$ cat config.mk
export PLATFORM = ihp-sg13g2
export DESIGN_NAME = multicycle_sequencer
export DESIGN_NICKNAME = d
export VERILOG_FILES = /design/src/rtl/multicycle_sequencer.sv
export SDC_FILE = /design/constraint.sdc
export NUM_CORES = 1
export LEC_CHECK = 0
export ABC_AREA = 1
export BUFFER_PORTS_ARGS = -buffer_cell sg13g2_buf_2
export CORE_ASPECT_RATIO = 0.7
export CORE_MARGIN = 20
export CORE_UTILIZATION = 55
export DETAILED_ROUTE_END_ITERATION = 16
export GPL_ROUTABILITY_DRIVEN = 0
export PLACE_DENSITY = 0.87
export RECOVER_POWER = 50
export SLEW_MARGIN = 25
export SYNTH_ARGS = -nofsm -noshare
export SYNTH_HDL_FRONTEND = slang
export SYNTH_SLANG_ARGS = --single-unit
$ cat constraint.sdc
create_clock -name clk -period 4.6 [get_ports clk]
set_input_delay 0.46 -clock clk [delete_from_list [all_inputs] [get_ports clk]]
set_output_delay 0.46 -clock clk [all_outputs]
set_load 0.01 [all_outputs]
$ cat src/rtl/multicycle_sequencer.sv
// Multi-cycle control sequencer for the 8-bit datapath: owns PC and IR, fetches
// over a req/ack handshake, and steps FETCH -> DECODE -> EXEC -> WB.
module multicycle_sequencer #(
    parameter int PC_W          = 4,
    parameter int CNT_W         = 16,
    parameter int FETCH_TIMEOUT = 15
) (
    input  logic             clk,
    input  logic             rst,
    input  logic             run,
    input  logic             step,
    output logic             imem_req,
    output logic [PC_W-1:0]  imem_addr,
    input  logic             imem_ack,
    input  logic [7:0]       imem_data,
    output logic [7:0]       ir,
    output logic [2:0]       alu_op,
    output logic             rf_we,
    output logic [PC_W-1:0]  pc,
    output logic [2:0]       state,
    output logic             halted,
    output logic             fault,
    output logic [CNT_W-1:0] retire_cnt
);

    localparam logic [2:0] S_IDLE   = 3'd0;
    localparam logic [2:0] S_FETCH  = 3'd1;
    localparam logic [2:0] S_DECODE = 3'd2;
    localparam logic [2:0] S_EXEC   = 3'd3;
    localparam logic [2:0] S_WB     = 3'd4;
    localparam logic [2:0] S_FAULT  = 3'd5;

    localparam logic [7:0] TIMEOUT_LAST = 8'(FETCH_TIMEOUT - 1);

    logic       step_flag;
    logic [7:0] fetch_cnt;
    logic [2:0] alu_dec;

    always_comb begin
        alu_dec = 3'b000;
        case (ir[7:6])
            2'b00:   alu_dec = 3'b001;
            2'b01:   alu_dec = 3'b010;
            2'b10:   alu_dec = 3'b011;
            default: alu_dec = 3'b000;
        endcase
    end

    always_ff @(posedge clk) begin
        if (rst) begin
            state      <= S_IDLE;
            pc         <= '0;
            ir         <= '0;
            retire_cnt <= '0;
            alu_op     <= '0;
            step_flag  <= 1'b0;
            fetch_cnt  <= '0;
        end else begin
            case (state)
                S_IDLE: begin
                    if (run) begin
                        state     <= S_FETCH;
                        step_flag <= 1'b0;
                    end else if (step) begin
                        state     <= S_FETCH;
                        step_flag <= 1'b1;
                    end
                end
                S_FETCH: begin
                    if (imem_ack) begin
                        ir        <= imem_data;
                        fetch_cnt <= '0;
                        state     <= S_DECODE;
                    end else if (fetch_cnt == TIMEOUT_LAST) begin
                        fetch_cnt <= '0;
                        state     <= S_FAULT;
                    end else begin
                        fetch_cnt <= fetch_cnt + 8'd1;
                    end
                end
                S_DECODE: begin
                    alu_op <= alu_dec;
                    state  <= S_EXEC;
                end
                S_EXEC: begin
                    if (ir[7:6] == 2'b11) begin
                        pc     <= '0;
                        alu_op <= '0;
                        if (retire_cnt != '1)
                            retire_cnt <= retire_cnt + 1'b1;
                        if (run && !step_flag) begin
                            state <= S_FETCH;
                        end else begin
                            state     <= S_IDLE;
                            step_flag <= 1'b0;
                        end
                    end else begin
                        state <= S_WB;
                    end
                end
                S_WB: begin
                    pc     <= pc + 1'b1;
                    alu_op <= '0;
                    if (retire_cnt != '1)
                        retire_cnt <= retire_cnt + 1'b1;
                    if (run && !step_flag) begin
                        state <= S_FETCH;
                    end else begin
                        state     <= S_IDLE;
                        step_flag <= 1'b0;
                    end
                end
                S_FAULT: begin
                    state <= S_FAULT;
                end
                default: begin
                    state <= S_IDLE;
                end
            endcase
        end
    end

    // Strobes decode from the state register only, so no input reaches an output.
    assign imem_req  = (state == S_FETCH);
    assign imem_addr = pc;
    assign rf_we     = (state == S_WB);
    assign halted    = (state == S_IDLE);
    assign fault     = (state == S_FAULT);

endmodule

Word level (Yosys, flattened, before mapping):

Cells that the tools add are included.

* register bits: 43
* input bits: 13
* output and inout port bits: 42

* add/subtract/negate cells: 3
* equality and inequality tests: 13
* mux-type cells: 22
* reductions and logical operators: 12

Operator list (number)
* 16-bit 2-to-1 mux: 2
* 16-bit case mux with 2 select lines: 1
* 3-bit 2-to-1 mux: 6
* 3-bit case mux with 6 select lines: 1
* 16-bit by 1-bit adder with 16-bit output (second input constant): 1
* 8-bit 2-to-1 mux: 2
* 16-bit inequality test (second input constant): 1
* 3-bit case mux with 3 select lines: 1
* 8-bit by 1-bit adder with 8-bit output (second input constant): 1
* 8-bit by 4-bit == test with 1-bit output (second input constant): 1
* 4-bit case mux with 2 select lines: 1
* 2-bit AND reduction: 4
* 3-bit by 2-bit == test with 1-bit output (second input constant): 2
* 3-bit == test (second input constant): 2
* 2-bit case mux with 3 select lines: 1
* 3-bit nonzero test: 2
* 1-bit 2-to-1 mux: 5
* 4-bit by 1-bit adder with 4-bit output (second input constant): 1
* 2-bit == test (second input constant): 2
* 4-bit 2-to-1 mux: 1
* 3-bit by 1-bit == test with 1-bit output (second input constant): 1
* 3-bit zero test: 1
* 3-bit by 1-bit inequality test with 1-bit output (second input constant): 1
* 3-bit inequality test (second input constant): 1
* 8 further kinds: 8

Longest topological paths before layout:

Gate-level depths: netlist of the first run.

* depth in word-level cells: 5
* depth in mapped cells: 12
* depth with buffers taken out: 12

Least setup slack after synthesis of the first run:

No wires, ideal clock.

* kind: register to register
* start: register retire_cnt[1]
* end: register retire_cnt[10]
* data arrival time: 1.550 ns
* required time: 4.474 ns
* setup slack: 2.924 ns
* cell stages (with the launch flop): 12
* buffers on the path: 1
* path through: dfrbpq_1 nand2_2 nor3_2 nand4_1 nor3_2 nand4_1 nor3_2 nand3_1 buf_4 nand2_2 nand2_1 a21oi_1

* cells in the longest elaborated chain, start to end: 4

RTL lines
* start: declaration: line 23 `output logic [CNT_W-1:0] retire_cnt`
* start signal: assignment: line 90 `retire_cnt <= retire_cnt + 1'b1;`
* start signal: assignment: line 105 `retire_cnt <= retire_cnt + 1'b1;`
* 16-bit by 1-bit adder with 16-bit output or 16-bit inequality test (tied branches)
* 16-bit 2-to-1 mux *: line 89, 104
* 16-bit 2-to-1 mux: line 86 `if (ir[7:6] == 2'b11) begin`
* 16-bit case mux with 2 select lines *: line 59 `case (state)`

Mark *: on every way between the ends. The rest lies on a longest branch, timed or not. The select of a mux whose other input is x is not followed.
A chain may end at the register's enable or synchronous reset.

Final worst setup path of the first run:

* start: register retire_cnt[1]
* end: register retire_cnt[2]

The elaborated chain is that of the path after synthesis.

==> results of run 1 <==
## area by class of cell
class	instances	area, um2
tie	43	312
clock buffer	9	131
inverter	39	227
fill	368	2070
multi-input combinational	183	1670
sequential	42	2060
clock inverter	6	32.7
timing repair buffer	63	486
## state kept, by name (all words and copies together), names as in the netlist
name,cells
state,3
alu_op,2
retire_cnt,16
step_flag,1
imem_addr,4
ir,8
fetch_cnt,8
## worst max-delay path: stages, from the launching register on
cell and delay (ns):
sg13g2_dfrbpq_1 0.23, sg13g2_nand2_2 0.09, sg13g2_nor3_2 0.15, sg13g2_nand4_1 0.29
sg13g2_nor3_2 0.24, sg13g2_nand4_1 0.28, sg13g2_nor3_2 0.19, sg13g2_nand3_1 0.35
sg13g2_nand2_2 0.24, sg13g2_inv_8 0.05, sg13g2_buf_1 0.16, sg13g2_nor2_2 0.07
sg13g2_nor2_1 0.05
## path summary, 6_finish.rpt
| kind | start | cells past startpoint | end | slack (ns) |
|---|---|---|---|---|
| min reg2reg | ir[1] | 2 | ir[1] | 0.29 |
| max | retire_cnt[1] | 12 | retire_cnt[2] | 2.09 |
| max reg2reg | retire_cnt[1] | 12 | retire_cnt[2] | 2.09 |
| min | ir[1] | 2 | ir[1] | 0.29 |
## kinds of logic (layout without fill, tap and decap cells)
logic type	after synthesis	after routing	share of synthesized area, %
compound gates	52	52	11.9
xor+xnor	12	12	4.26
buf+inv	51	117	8.31
flops	42	42	50.4
other cells	2	43	0.355
simple gates	119	119	24.8
## metal layers
| layer | global-route usage (%) | part of all wire (%) | vias to the layer above | wire length (um) |
|---|---|---|---|---|
| Metal3 | 11.4 | 44 | 32 | 3300 |
| Metal2 | 16.6 | 54 | 831 | 4110 |
| Metal4 | 0 | 2.1 | 0 | 157 |
| Metal1 | - | - | 1095 | - |
| Metal5 | 0 | 0 | - | 0 |
## synthesized netlist by cell type
master and number:
sg13g2_nor3_1 4, sg13g2_nor2_1 34, sg13g2_dfrbpq_1 42, sg13g2_tielo 1, sg13g2_buf_8 1, sg13g2_buf_1 10, sg13g2_nand3_1 21, sg13g2_buf_4 1
sg13g2_nand2_2 2, sg13g2_inv_2 2, sg13g2_nand2b_1 4, sg13g2_xnor2_1 11, sg13g2_o21ai_1 21, sg13g2_a221oi_1 2, sg13g2_a21oi_1 28, sg13g2_nor4_1 3
sg13g2_nor3_2 3, sg13g2_inv_1 36, sg13g2_inv_8 1, sg13g2_nor2b_1 3, sg13g2_xor2_1 1, sg13g2_nand4_1 4, sg13g2_nor2_2 9, sg13g2_a22oi_1 1
sg13g2_nand2_1 32, sg13g2_tiehi 1
## cells in the final DEF, fill, tap and decap left out, types with 4 or more instances in the layout
| cell | Yosys | routed |
|---|---|---|
| sg13g2_buf_1 | 10 | 47 |
| sg13g2_dfrbpq_1 | 42 | 42 |
| sg13g2_nor2_2 | 9 | 9 |
| sg13g2_buf_4 | 1 | 9 |
| sg13g2_nand2b_1 | 4 | 4 |
| sg13g2_nor3_1 | 4 | 4 |
| sg13g2_a21oi_1 | 28 | 28 |
| sg13g2_nand2_1 | 32 | 32 |
| sg13g2_inv_1 | 36 | 43 |
| sg13g2_xnor2_1 | 11 | 11 |
| sg13g2_nand4_1 | 4 | 4 |
| sg13g2_o21ai_1 | 21 | 21 |
| sg13g2_buf_2 | 0 | 16 |
| sg13g2_nor2_1 | 34 | 34 |
| sg13g2_nand3_1 | 21 | 21 |
| sg13g2_tiehi | 1 | 42 |
## power breakdown
group          total (W)  internal, W  switching [W]
registers       0.000527     0.000518     0.00000918
logic          0.0000773    0.0000281      0.0000491
clock network   0.000159    0.0000757      0.0000829
## per-stage QoR
stage / area (um2) / hold WS, ns
CTS: 4990 / 0.293
floorplan: 4380 / 0.284
finish: 4920 / 0.288
global route: 4920 / 0.307
detailed placement: 4820 / 0.279
global placement: 4820 / 0.274
==> results.txt, run 1 <==
In the routed design, unresolved DRC markers number 0. The critical path launch point type is a flop. Setup repair after global routing left no endpoint under its margin. In this run, post-CTS hold repair placed 0 buffers.

In the synthesized netlist, the number of instances is approximately 280. The number of global-route vias before repair is about 2,100. The portion of the clock cycle consumed by the worst path in the final layout came out at a little over half. The initial standard-cell utilization of the core came out at 58.4%. Across the run, the number of max-cap violations was 0. Clock-pin slew was measured on the worst setup and hold paths at approximately 0.040 ns. For this run the aggregate overflow at the end of global routing stands at 0. The number of standard-cell rows in the floorplan came out at 18. The max-slew violation total from the final report is 0. The global-route usage over all layers is under 10%. The setup skew after layout is between 0.005 and 0.006 ns.

STA puts the critical path data arrival time at ~2.6 ns. After the last flow step, the layout net total stands at roughly 390. The number of antenna violations at the first check in global routing came out at 0.

The via density per instance is ~5. Headroom to the max-slew limit came out at about 87%. The number of well taps is 0. The later-pin clock latency in the skew report is approximately 0.23 ns. The synthesized design spends more area on one cell type than any other, namely sg13g2_dfrbpq_1. The TritonCTS clock tree is built. After synthesis, the mean cell area works out to about 15 um2. The core utilization of the finished layout is 70.4%. By area the synthesized netlist is led by sg13g2_dfrbpq_1, sg13g2_a21oi_1, sg13g2_nor2_1, sg13g2_nand2_1, sg13g2_inv_1. The wire length of the first global-routing pass is 12,400 um.

The clock passes through at most 2 buffers. Entering global routing, the biggest net connects 9 pins. The pre-CTS worst setup slack is between 2 and 2.5 ns. The worst setup path is of the flop to flop kind. CTS built an H-tree with a depth of 3. In this run the worst hold path is classified as flop to flop. The total die area came out at 16,000 um2. The portion of the post-synthesis area used by sequential elements is approximately 50%. The antenna diode instance count came out at 0. Buffers added to address setup during post-CTS repair amount to 0. The flow ran to the end, and the final reports show no timing, DRC or antenna violations. The core footprint is roughly 7000 um2. The number of endpoints failing setup at the final stage came out at 0. The count of antenna-violating nets left after detailed routing is 0. The non-filler instance count after layout is just under 400. For this run, the top clock speed supported by timing is around 0.40 GHz. The number of unique standard cell types used by synthesis is 26. The total number of clock tree sinks is 42. The total negative slack for setup checks came out at 0 ns.

The number of optimization iterations in the first detailed-route pass came out at 4. The power density relative to cell area came out at approximately 160 nW/um2. The boundary pin count came out at 55. The capturing element type of the critical path is a flop. The die span in x is 143 um. The overall die height is approximately 110 um. The final hold violation count is 0. The total power came out at between 0.0007 and 0.0008 W. The fraction of synthesized cell area taken by the top area cell type is between 50% and 60%. The mapped netlist covers about 4100 um2. The total number of vias came out at ~2,000. The clock period minus worst slack came out at 2.51 ns. The post-layout worst setup margin came out at 2.09 ns.

The share of cells above drive strength 1 is a little over a tenth. The count of input and output buffers is between 50 and 60. The half-perimeter wire length after detailed placement is roughly 6200 um. Compared with the post-synthesis result, the final layout area differs by 20.4%.

The total placed cells including tap cells came out at 370. Dividing the detail-routed wire length by the instance count gives around 20 um. The highest net fanout along the worst path came out at 8. For the pin with the worst max-slew slack, the measured transition is between 0.3 and 0.4 ns. The number of max-fanout violations in the final report came out at 0. The total CTS buffers is 9. The count of synthesis-stage warnings from yosys is 1. IR analysis of the VDD net gives a maximum drop of 1.78 mV.

The tree is rooted in a sg13g2_buf_4. The leakage power is around 150 nW. The count of routing violations after the opening detailed-route iteration is between 100 and 150.

The number of synthesized register bits is 42. The final routed wirelength across all metal layers is ~7600 um. The post-CTS resize count came out at 0. The critical path required time came out at around 4.7 ns.
Note: power is estimated with default switching activity, not from simulation.
==> inputs of run 2 (changes only) <==
--- a/config.mk
+++ b/config.mk
@@ -5,14 +5,14 @@
 export SDC_FILE = /design/constraint.sdc
 export NUM_CORES = 1
 export LEC_CHECK = 0
-export ABC_AREA = 1
+export ABC_AREA = 0
 export BUFFER_PORTS_ARGS = -buffer_cell sg13g2_buf_2
 export CORE_ASPECT_RATIO = 0.7
 export CORE_MARGIN = 20
-export CORE_UTILIZATION = 55
+export CORE_UTILIZATION = 49
 export DETAILED_ROUTE_END_ITERATION = 16
 export GPL_ROUTABILITY_DRIVEN = 0
-export PLACE_DENSITY = 0.87
+export PLACE_DENSITY = 0.82
 export RECOVER_POWER = 50
 export SLEW_MARGIN = 25
 export SYNTH_ARGS = -nofsm -noshare
==> constraint.sdc (replaced) <==
create_clock -name clk -period 2 [get_ports clk]
set_input_delay 0.2 -clock clk [delete_from_list [all_inputs] [get_ports clk]]
set_output_delay 0.2 -clock clk [all_outputs]
set_load 0.01 [all_outputs]
==> results.txt, run 2 <==
Status: complete, no violations (unchanged). The count of synthesis-stage warnings from yosys is 1 (unchanged). The class of the tightest hold or removal check is input port to flop (was flop to flop). The capturing element type of the critical path is a flop (unchanged).

Top Registers: retire_cnt x16, fetch_cnt x8, ir x8 (unchanged). The via density per instance is 5.53 (was 5.09). The reported max-cap violation count is 0 (unchanged). The setup fix buffers added after clock tree synthesis is 0 (unchanged). The final routed wirelength across all metal layers came out at 8050 um (was 7570 um). The register with the highest flop count was retire_cnt (unchanged). The number of optimization iterations in the first detailed-route pass was 4 (unchanged). The final hold violation count is 0 (unchanged).

The clock input transition at the sequential cells of the worst setup and hold paths came out at 0.05 ns (was 0.04 ns). The number of max-fanout violations in the final report is 0 (unchanged). The core footprint came out at 7830 um2 (was 6990 um2). The number of global-route vias before repair is 2,036 (was 2,083).

The overall die height was 116 um (was 112 um). The root buffer cell was sg13g2_buf_4 (unchanged). The half-perimeter wire length after detailed placement is 6440 um (was 6240 um). The launching instance or port of the critical path is state[0] (was retire_cnt[1]). The mean cell area of the mapped netlist came out at 15.7 um2 (was 14.7 um2).

The count of routing violations after the opening detailed-route iteration came to 127 (was 128). Setup repair after global routing missed its margin: no (unchanged). The number of H-tree levels came out at 3 (unchanged). The number of inserted filler cells in the final layout came out at 442 (was 368). Highest-count cells in the layout ignoring fill and taps: sg13g2_buf_1, sg13g2_dfrbpq_1, sg13g2_tiehi, sg13g2_nand2_1, sg13g2_a21oi_1 (was sg13g2_buf_1, sg13g2_inv_1, sg13g2_dfrbpq_1, sg13g2_tiehi, sg13g2_nor2_1). The power density relative to cell area came out at 345 nW/um2 (was 155 nW/um2).

The count of input and output buffers is 53 (unchanged). The gate count after technology mapping is 261 (was 278). The total number of vias came to 2,018 (was 1,958). The wire length of the first global-routing pass came out at 13,000 um (was 12,400 um). The number of buffers on the longest clock path came out at 2 (unchanged). The worst hold path startpoint is rst (was ir[1]). The post-layout worst setup margin is 0.456 ns (was 2.09 ns). The most frequent cell after synthesis is sg13g2_dfrbpq_1 (unchanged).

The headroom to the max-slew limit came out at 84.7% (was 86.5%). The setup skew after layout came out at 0.00855 ns (was 0.00574 ns). The highest net fanout along the worst path is 8 (unchanged). The number of unique standard cell types used by synthesis came to 31 (was 26). The maximum number of pins on one net before global-route repair came out at 9 (unchanged). The total negative slack for setup checks came out at 0 ns (unchanged). The non-filler instance count after layout came out at 365 (was 385).

The total CTS buffers is 9 (unchanged). The later-pin clock latency in the skew report is 0.23 ns (about the same). The final routed DRC violation total came out at 0 (unchanged).

The number of antenna violations at the first check in global routing is 0 (unchanged). The post-CTS resize count was 0 (unchanged). The leakage power came out at 197 nW (was 145 nW). The total die area was 17,400 um2 (was 16,000 um2). The highest ir drop seen on vdd came to 3.39 mV (was 1.78 mV). The fraction of synthesized cell area taken by the top area cell type is 50.3% (was 50.4%). The relative area change from synthesis to final layout came to 19.3% (was 20.4%).

Most instantiated cells after synthesis: sg13g2_dfrbpq_1, sg13g2_nand2_1, sg13g2_a21oi_1, sg13g2_nor2_1, sg13g2_nor3_1 (was sg13g2_dfrbpq_1, sg13g2_inv_1, sg13g2_nor2_1, sg13g2_nand2_1, sg13g2_a21oi_1). The antenna diode instance count is 0 (unchanged). The launch instance of the worst register-to-register path is state[0] (was retire_cnt[1]). The primary flip-flop cell chosen by synthesis mapping was sg13g2_dfrbpq_1 (unchanged). The total congestion overflow is 0 (unchanged).

The flip-flop count of the largest register after layout came out at 16 (unchanged). The total placed cells including tap cells came out at 350 (was 370). The max-slew violation total from the final report is 0 (unchanged). The pre-CTS worst setup slack came out at 0.455 ns (was 2.14 ns). The synthesized area came out at 4090 um2 (was 4080 um2). The total number of clock tree sinks came to 42 (unchanged). The die span in x is 149 um (was 143 um). Top area cells in the synthesized netlist: sg13g2_dfrbpq_1, sg13g2_nand2_1, sg13g2_a21oi_1, sg13g2_nor2_1, sg13g2_nor3_1 (was sg13g2_dfrbpq_1, sg13g2_a21oi_1, sg13g2_nor2_1, sg13g2_nand2_1, sg13g2_inv_1). The detailed-routed wire length on Metal4 is 169 um (was 157 um). The cell taking the most area after synthesis was sg13g2_dfrbpq_1 (unchanged).

The highest attainable clock frequency came out at 0.648 GHz (was 0.399 GHz). The portion of the clock cycle consumed by the worst path in the final layout came out at 77.2% (was 54.5%). The most common cell after layout, fill and taps aside is sg13g2_buf_1 (unchanged). The number of nets in the layout is 374 (was 394).

The number of standard-cell rows in the floorplan is 19 (was 18). The number of buffers inserted for hold repair after clock tree synthesis came out at 0 (unchanged). The portion of the post-synthesis area used by sequential elements is 50.3% (was 50.4%). The initial standard-cell utilization of the core was 52.3% (was 58.4%).

The average wire per standard cell was 22.0 um (was 19.7 um). The total power was 0.00169 W (was 0.000763 W). The number of synthesized register bits is 42 (unchanged). The wire length on Metal3 is 3630 um (was 3300 um). The TritonCTS clock tree is built (unchanged). The Metal2 routed wirelength after detailed routing came out at 4250 um (was 4110 um). The clock period minus worst slack is 1.54 ns (was 2.51 ns). The boundary pin count came out at 55 (unchanged). The number of well taps is 0 (unchanged). The transition time at the pin with the least slew margin was 0.385 ns (was 0.338 ns). The share of cells above drive strength 1 came out at 7.67% (was 10.6%).

The global-route usage over all layers came to 6.49% (was 6.85%). The critical path launch point type was a flop (unchanged). The type of the worst setup path is flop to flop (unchanged). The arrival time reported for the critical path endpoint was 1.65 ns (was 2.62 ns).

The critical path required time is 2.11 ns (was 4.71 ns). The number of endpoints failing setup at the final stage is 0 (unchanged). The count of antenna-violating nets left after detailed routing came out at 0 (unchanged).
-- run 2: final cells by class --
class,instances,area [um2],share of cell area [%]
clock buffers,9,131,2.68
clock inverters,6,32.7,0.669
inverters,10,54.4,1.11
multi-input cells,191,1800,36.9
flip-flops and latches,42,2060,42.1
tie cells,43,312,6.39
repair buffers,64,494,10.1
-- run 2: worst paths after layout --
| check | end | slack [ns] | cells past startpoint |
|---|---|---|---|
| worst max-delay path | retire_cnt[12] | 0.46 | 6 |
| worst min-delay path | ir[7] | 0.13 | 2 |
| worst max register to register | retire_cnt[12] | 0.46 | 6 |
| worst min register to register | ir[5] | 0.31 | 2 |
-- run 2: kinds of logic (layout without fill, tap and decap cells) --
logic type | count (synthesis) | after routing | synth area share, %
xor gates and xnor gates | 6 | 6 | 2.13
other | 2 | 43 | 0.355
buffers and inverters | 26 | 89 | 5.36
AOI/OAI and AO/OA | 39 | 39 | 9.08
and+or+nand+nor | 141 | 141 | 30.6
muxes | 5 | 5 | 2.22
DFF | 42 | 42 | 50.3
-- run 2: report_power, final --
part           switching (W)  total, W  internal, W
clock network       0.000193  0.000367     0.000174
registers          0.0000151   0.00118      0.00116
logic              0.0000919  0.000140    0.0000483
total               0.000300   0.00169      0.00139
-- run 2: worst max-delay path: stages, from the launching register on --
cell,delay (ns)
sg13g2_dfrbpq_1,0.24
sg13g2_buf_1,0.14
sg13g2_and3_1,0.15
sg13g2_a22oi_1,0.20
sg13g2_nor4_2,0.34
sg13g2_nor2b_1,0.19
sg13g2_mux2_1,0.18
-- run 2: layer usage --
| metal | GRT usage (%) | share of wire (%) | up-vias |
|---|---|---|---|
| Metal1 | - | - | 1086 |
| Metal2 | 16.3 | 53 | 892 |
| Metal5 | 0 | 0 | - |
| Metal3 | 10.3 | 45 | 40 |
| Metal4 | 0 | 2.1 | 0 |
-- run 2: stage by stage --
stage	util, %	cell area, um2	hold slack [ns]
after detailed placement	61.2	4790	0.296
after floorplan	-	4390	0.283
after CTS	63.3	4950	0.126
after global routing	62.4	4880	0.127
after global placement	61.2	4790	0.286
final	62.4	4880	0.132
==> inputs of run 3 (changes only) <==
--- a/config.mk
+++ b/config.mk
@@ -9,10 +9,10 @@
 export BUFFER_PORTS_ARGS = -buffer_cell sg13g2_buf_2
 export CORE_ASPECT_RATIO = 0.7
 export CORE_MARGIN = 20
-export CORE_UTILIZATION = 49
+export CORE_UTILIZATION = 55
 export DETAILED_ROUTE_END_ITERATION = 16
 export GPL_ROUTABILITY_DRIVEN = 0
-export PLACE_DENSITY = 0.82
+export PLACE_DENSITY = 0.87
 export RECOVER_POWER = 50
 export SLEW_MARGIN = 25
 export SYNTH_ARGS = -nofsm -noshare
==> constraint.sdc (replaced) <==
create_clock -name clk -period 1.5 [get_ports clk]
set_input_delay 0.15 -clock clk [delete_from_list [all_inputs] [get_ports clk]]
set_output_delay 0.15 -clock clk [all_outputs]
set_load 0.01 [all_outputs]
==> results.txt, run 3 (same netlist as run 2, synthesis figures left out) <==
The capturing element type of the critical path is a flop (unchanged). The number of global-route vias before repair is 2,032 (was 2,036). The total number of clock tree sinks is 42 (unchanged). The number of standard-cell rows in the floorplan came out at 18 (was 19). The pre-CTS worst setup slack came to 0.196 ns (was 0.455 ns).

The number of inserted filler cells in the final layout is 389 (was 442). The final hold violation count came out at 0 (unchanged). The register with the highest flop count is retire_cnt (unchanged).

The count of input and output buffers came out at 53 (unchanged). The number of optimization iterations in the first detailed-route pass came to 4 (unchanged). The TritonCTS clock tree is built (unchanged). The total CTS buffers came out at 9 (unchanged). The type of the worst setup path is flop to flop (unchanged). The number of buffers inserted for hold repair after clock tree synthesis came to 0 (unchanged). The core footprint came out at 6990 um2 (was 7830 um2). The number of max-fanout violations in the final report was 0 (unchanged).

The cell at the slowest stage of the critical path is sg13g2_dfrbpq_1 (was sg13g2_nor4_2). The number of nets in the layout came out at 381 (was 374). The boundary pin count is 55 (unchanged).

Top Registers: retire_cnt x16, fetch_cnt x8, ir x8 (unchanged). The number of well taps is 0 (unchanged). The number of buffers on the longest clock path is 2 (unchanged).

The combined buffer and inverter count along the critical path is 2 (was 1). The max-slew violation total from the final report came to 0 (unchanged). The global-route usage over all layers is 6.93% (was 6.49%). The clock period minus worst slack was 1.33 ns (was 1.54 ns).

The average wire per standard cell came out at 20.4 um (was 22.0 um). The half-perimeter wire length after detailed placement was 6180 um (was 6440 um). The maximum number of pins on one net before global-route repair came out at 9 (unchanged). The worst stage delay on the critical path is 0.25 ns (was 0.34 ns). The top cell family by delay on the critical path is simple AND/OR/NAND/NOR gates (unchanged). The summed area of non-filler cells in the final layout is 4930 um2 (was 4880 um2).

The highest attainable clock frequency came out at 0.751 GHz (was 0.648 GHz). The number of endpoints failing setup at the final stage is 0 (unchanged). Setup repair after global routing missed its margin: no (unchanged). Cell breakdown of the critical path: and3_1 > a22oi_1 > buf_1 > nor4_1 > buf_1 > nand3_1 > a21oi_1 (was buf_1 > and3_1 > a22oi_1 > nor4_2 > nor2b_1 > mux2_1). The highest ir drop seen on vdd is 3.89 mV (was 3.39 mV). The minimum hold slack is 0.0888 ns (was 0.132 ns). The transition time at the pin with the least slew margin is 0.360 ns (was 0.385 ns). The overall die height is 112 um (was 116 um). The total number of vias came out at 1,972 (was 2,018). The clock input transition at the sequential cells of the worst setup and hold paths came out at 0.05 ns (about the same). The placed instance area is 4840 um2 (was 4790 um2). The relative area change from synthesis to final layout came out at 20.5% (was 19.3%). The final routed DRC violation total is 0 (unchanged). The flip-flop count of the largest register after layout came to 16 (unchanged). The initial standard-cell utilization of the core is 58.6% (was 52.3%).

The antenna diode instance count is 0 (unchanged). The die span in x came out at 143 um (was 149 um). The total negative slack for setup checks is 0 ns (unchanged). The setup fix buffers added after clock tree synthesis is 0 (unchanged). The count of routing violations after the opening detailed-route iteration came out at 102 (was 127). The arrival time reported for the critical path endpoint came out at 1.43 ns (was 1.65 ns). The final routed wirelength across all metal layers came out at 7580 um (was 8050 um). The root buffer cell was sg13g2_buf_4 (unchanged).

The core utilization of the finished layout came out at 70.6% (was 62.4%). The portion of the clock cycle consumed by the worst path in the final layout came out at 88.8% (was 77.2%). The count of antenna-violating nets left after detailed routing came to 0 (unchanged).

The headroom to the max-slew limit came out at 85.6% (was 84.7%). The most common cell after layout, fill and taps aside is sg13g2_buf_1 (unchanged). The highest net fanout along the worst path is 8 (unchanged).

The post-layout worst setup margin was 0.169 ns (was 0.456 ns). The number of antenna violations at the first check in global routing came out at 0 (unchanged). The via density per instance came out at 5.30 (was 5.53). The setup skew after layout is 0.00395 ns (was 0.00855 ns). The leakage power was 138 nW (was 197 nW). The critical path launch point type is a flop (unchanged). The later-pin clock latency in the skew report is 0.23 ns (about the same). The reported max-cap violation count came out at 0 (unchanged).

Highest-count cells in the layout ignoring fill and taps: sg13g2_buf_1, sg13g2_dfrbpq_1, sg13g2_tiehi, sg13g2_nand2_1, sg13g2_a21oi_1 (unchanged). The share of cells above drive strength 1 came out at 7.53% (was 7.67%). The power density relative to cell area came out at 454 nW/um2 (was 345 nW/um2). The class of the tightest hold or removal check is input port to flop (unchanged). The number of H-tree levels came out at 3 (unchanged). The most numerous cell type found on the critical path is sg13g2_buf_1.

Status: complete, no violations (unchanged). The total die area is 16,100 um2 (was 17,400 um2). The critical path required time came to 1.60 ns (was 2.11 ns). The post-CTS resize count is 0 (unchanged). The wire length of the first global-routing pass came to 12,400 um (was 13,000 um).

The total congestion overflow is 0 (unchanged).
run 3: changes by cell type in the layout (fill, tap and decap cells not counted), sizes merged:
| cell | before | now |
|---|---|---|
| buf | 73 | 80 |
run 3: final cells by class:
| cell class | instances | area (um2) | area share [%] |
|---|---|---|---|
| clock buffer | 9 | 131 | 2.65 |
| clock inverter | 6 | 32.7 | 0.662 |
| inverter | 10 | 54.4 | 1.10 |
| multi-input combinational | 191 | 1800 | 36.5 |
| sequential | 42 | 2060 | 41.7 |
| tie | 43 | 312 | 6.33 |
| timing repair buffer | 71 | 544 | 11.0 |
run 3: metrics by stage:
stage,power [W],std cells
floorplan,0.00171,302
global placement,0.00177,357
detailed placement,0.00178,357
CTS,0.00226,372
global route,0.00234,372
finish,0.00224,372
run 3: path summary, 6_finish.rpt:
kind	start	end	slack (ns)	depth (start not counted)
min	imem_data[5]	ir[5]	0.09	3
min reg2reg	ir[2]	ir[2]	0.30	2
max	state[0]	retire_cnt[15]	0.17	7
max reg2reg	state[0]	retire_cnt[15]	0.17	7
run 3: worst reg2reg max path, stage delays in order, from the launching register on:
cell             delay [ns]
sg13g2_dfrbpq_1        0.25
sg13g2_and3_1          0.16
sg13g2_a22oi_1         0.10
sg13g2_buf_1           0.16
sg13g2_nor4_1          0.19
sg13g2_buf_1           0.15
sg13g2_nand3_1         0.10
sg13g2_a21oi_1         0.08
run 3: layer usage:
layer	track usage, %	routed length (um)	up-vias
Metal2	16.2	3740	846
Metal4	0	116	2
Metal1	-	-	1098
Metal5	0	4	-
Metal3	12.0	3720	26
run 3: where the power goes:
| part | internal, W | switching [W] | total, W |
|---|---|---|---|
| sequential | 0.00155 | 0.0000201 | 0.00157 |
| clock | 0.000232 | 0.000252 | 0.000485 |
| combinational | 0.0000659 | 0.000119 | 0.000185 |
| total | 0.00185 | 0.000391 | 0.00224 |
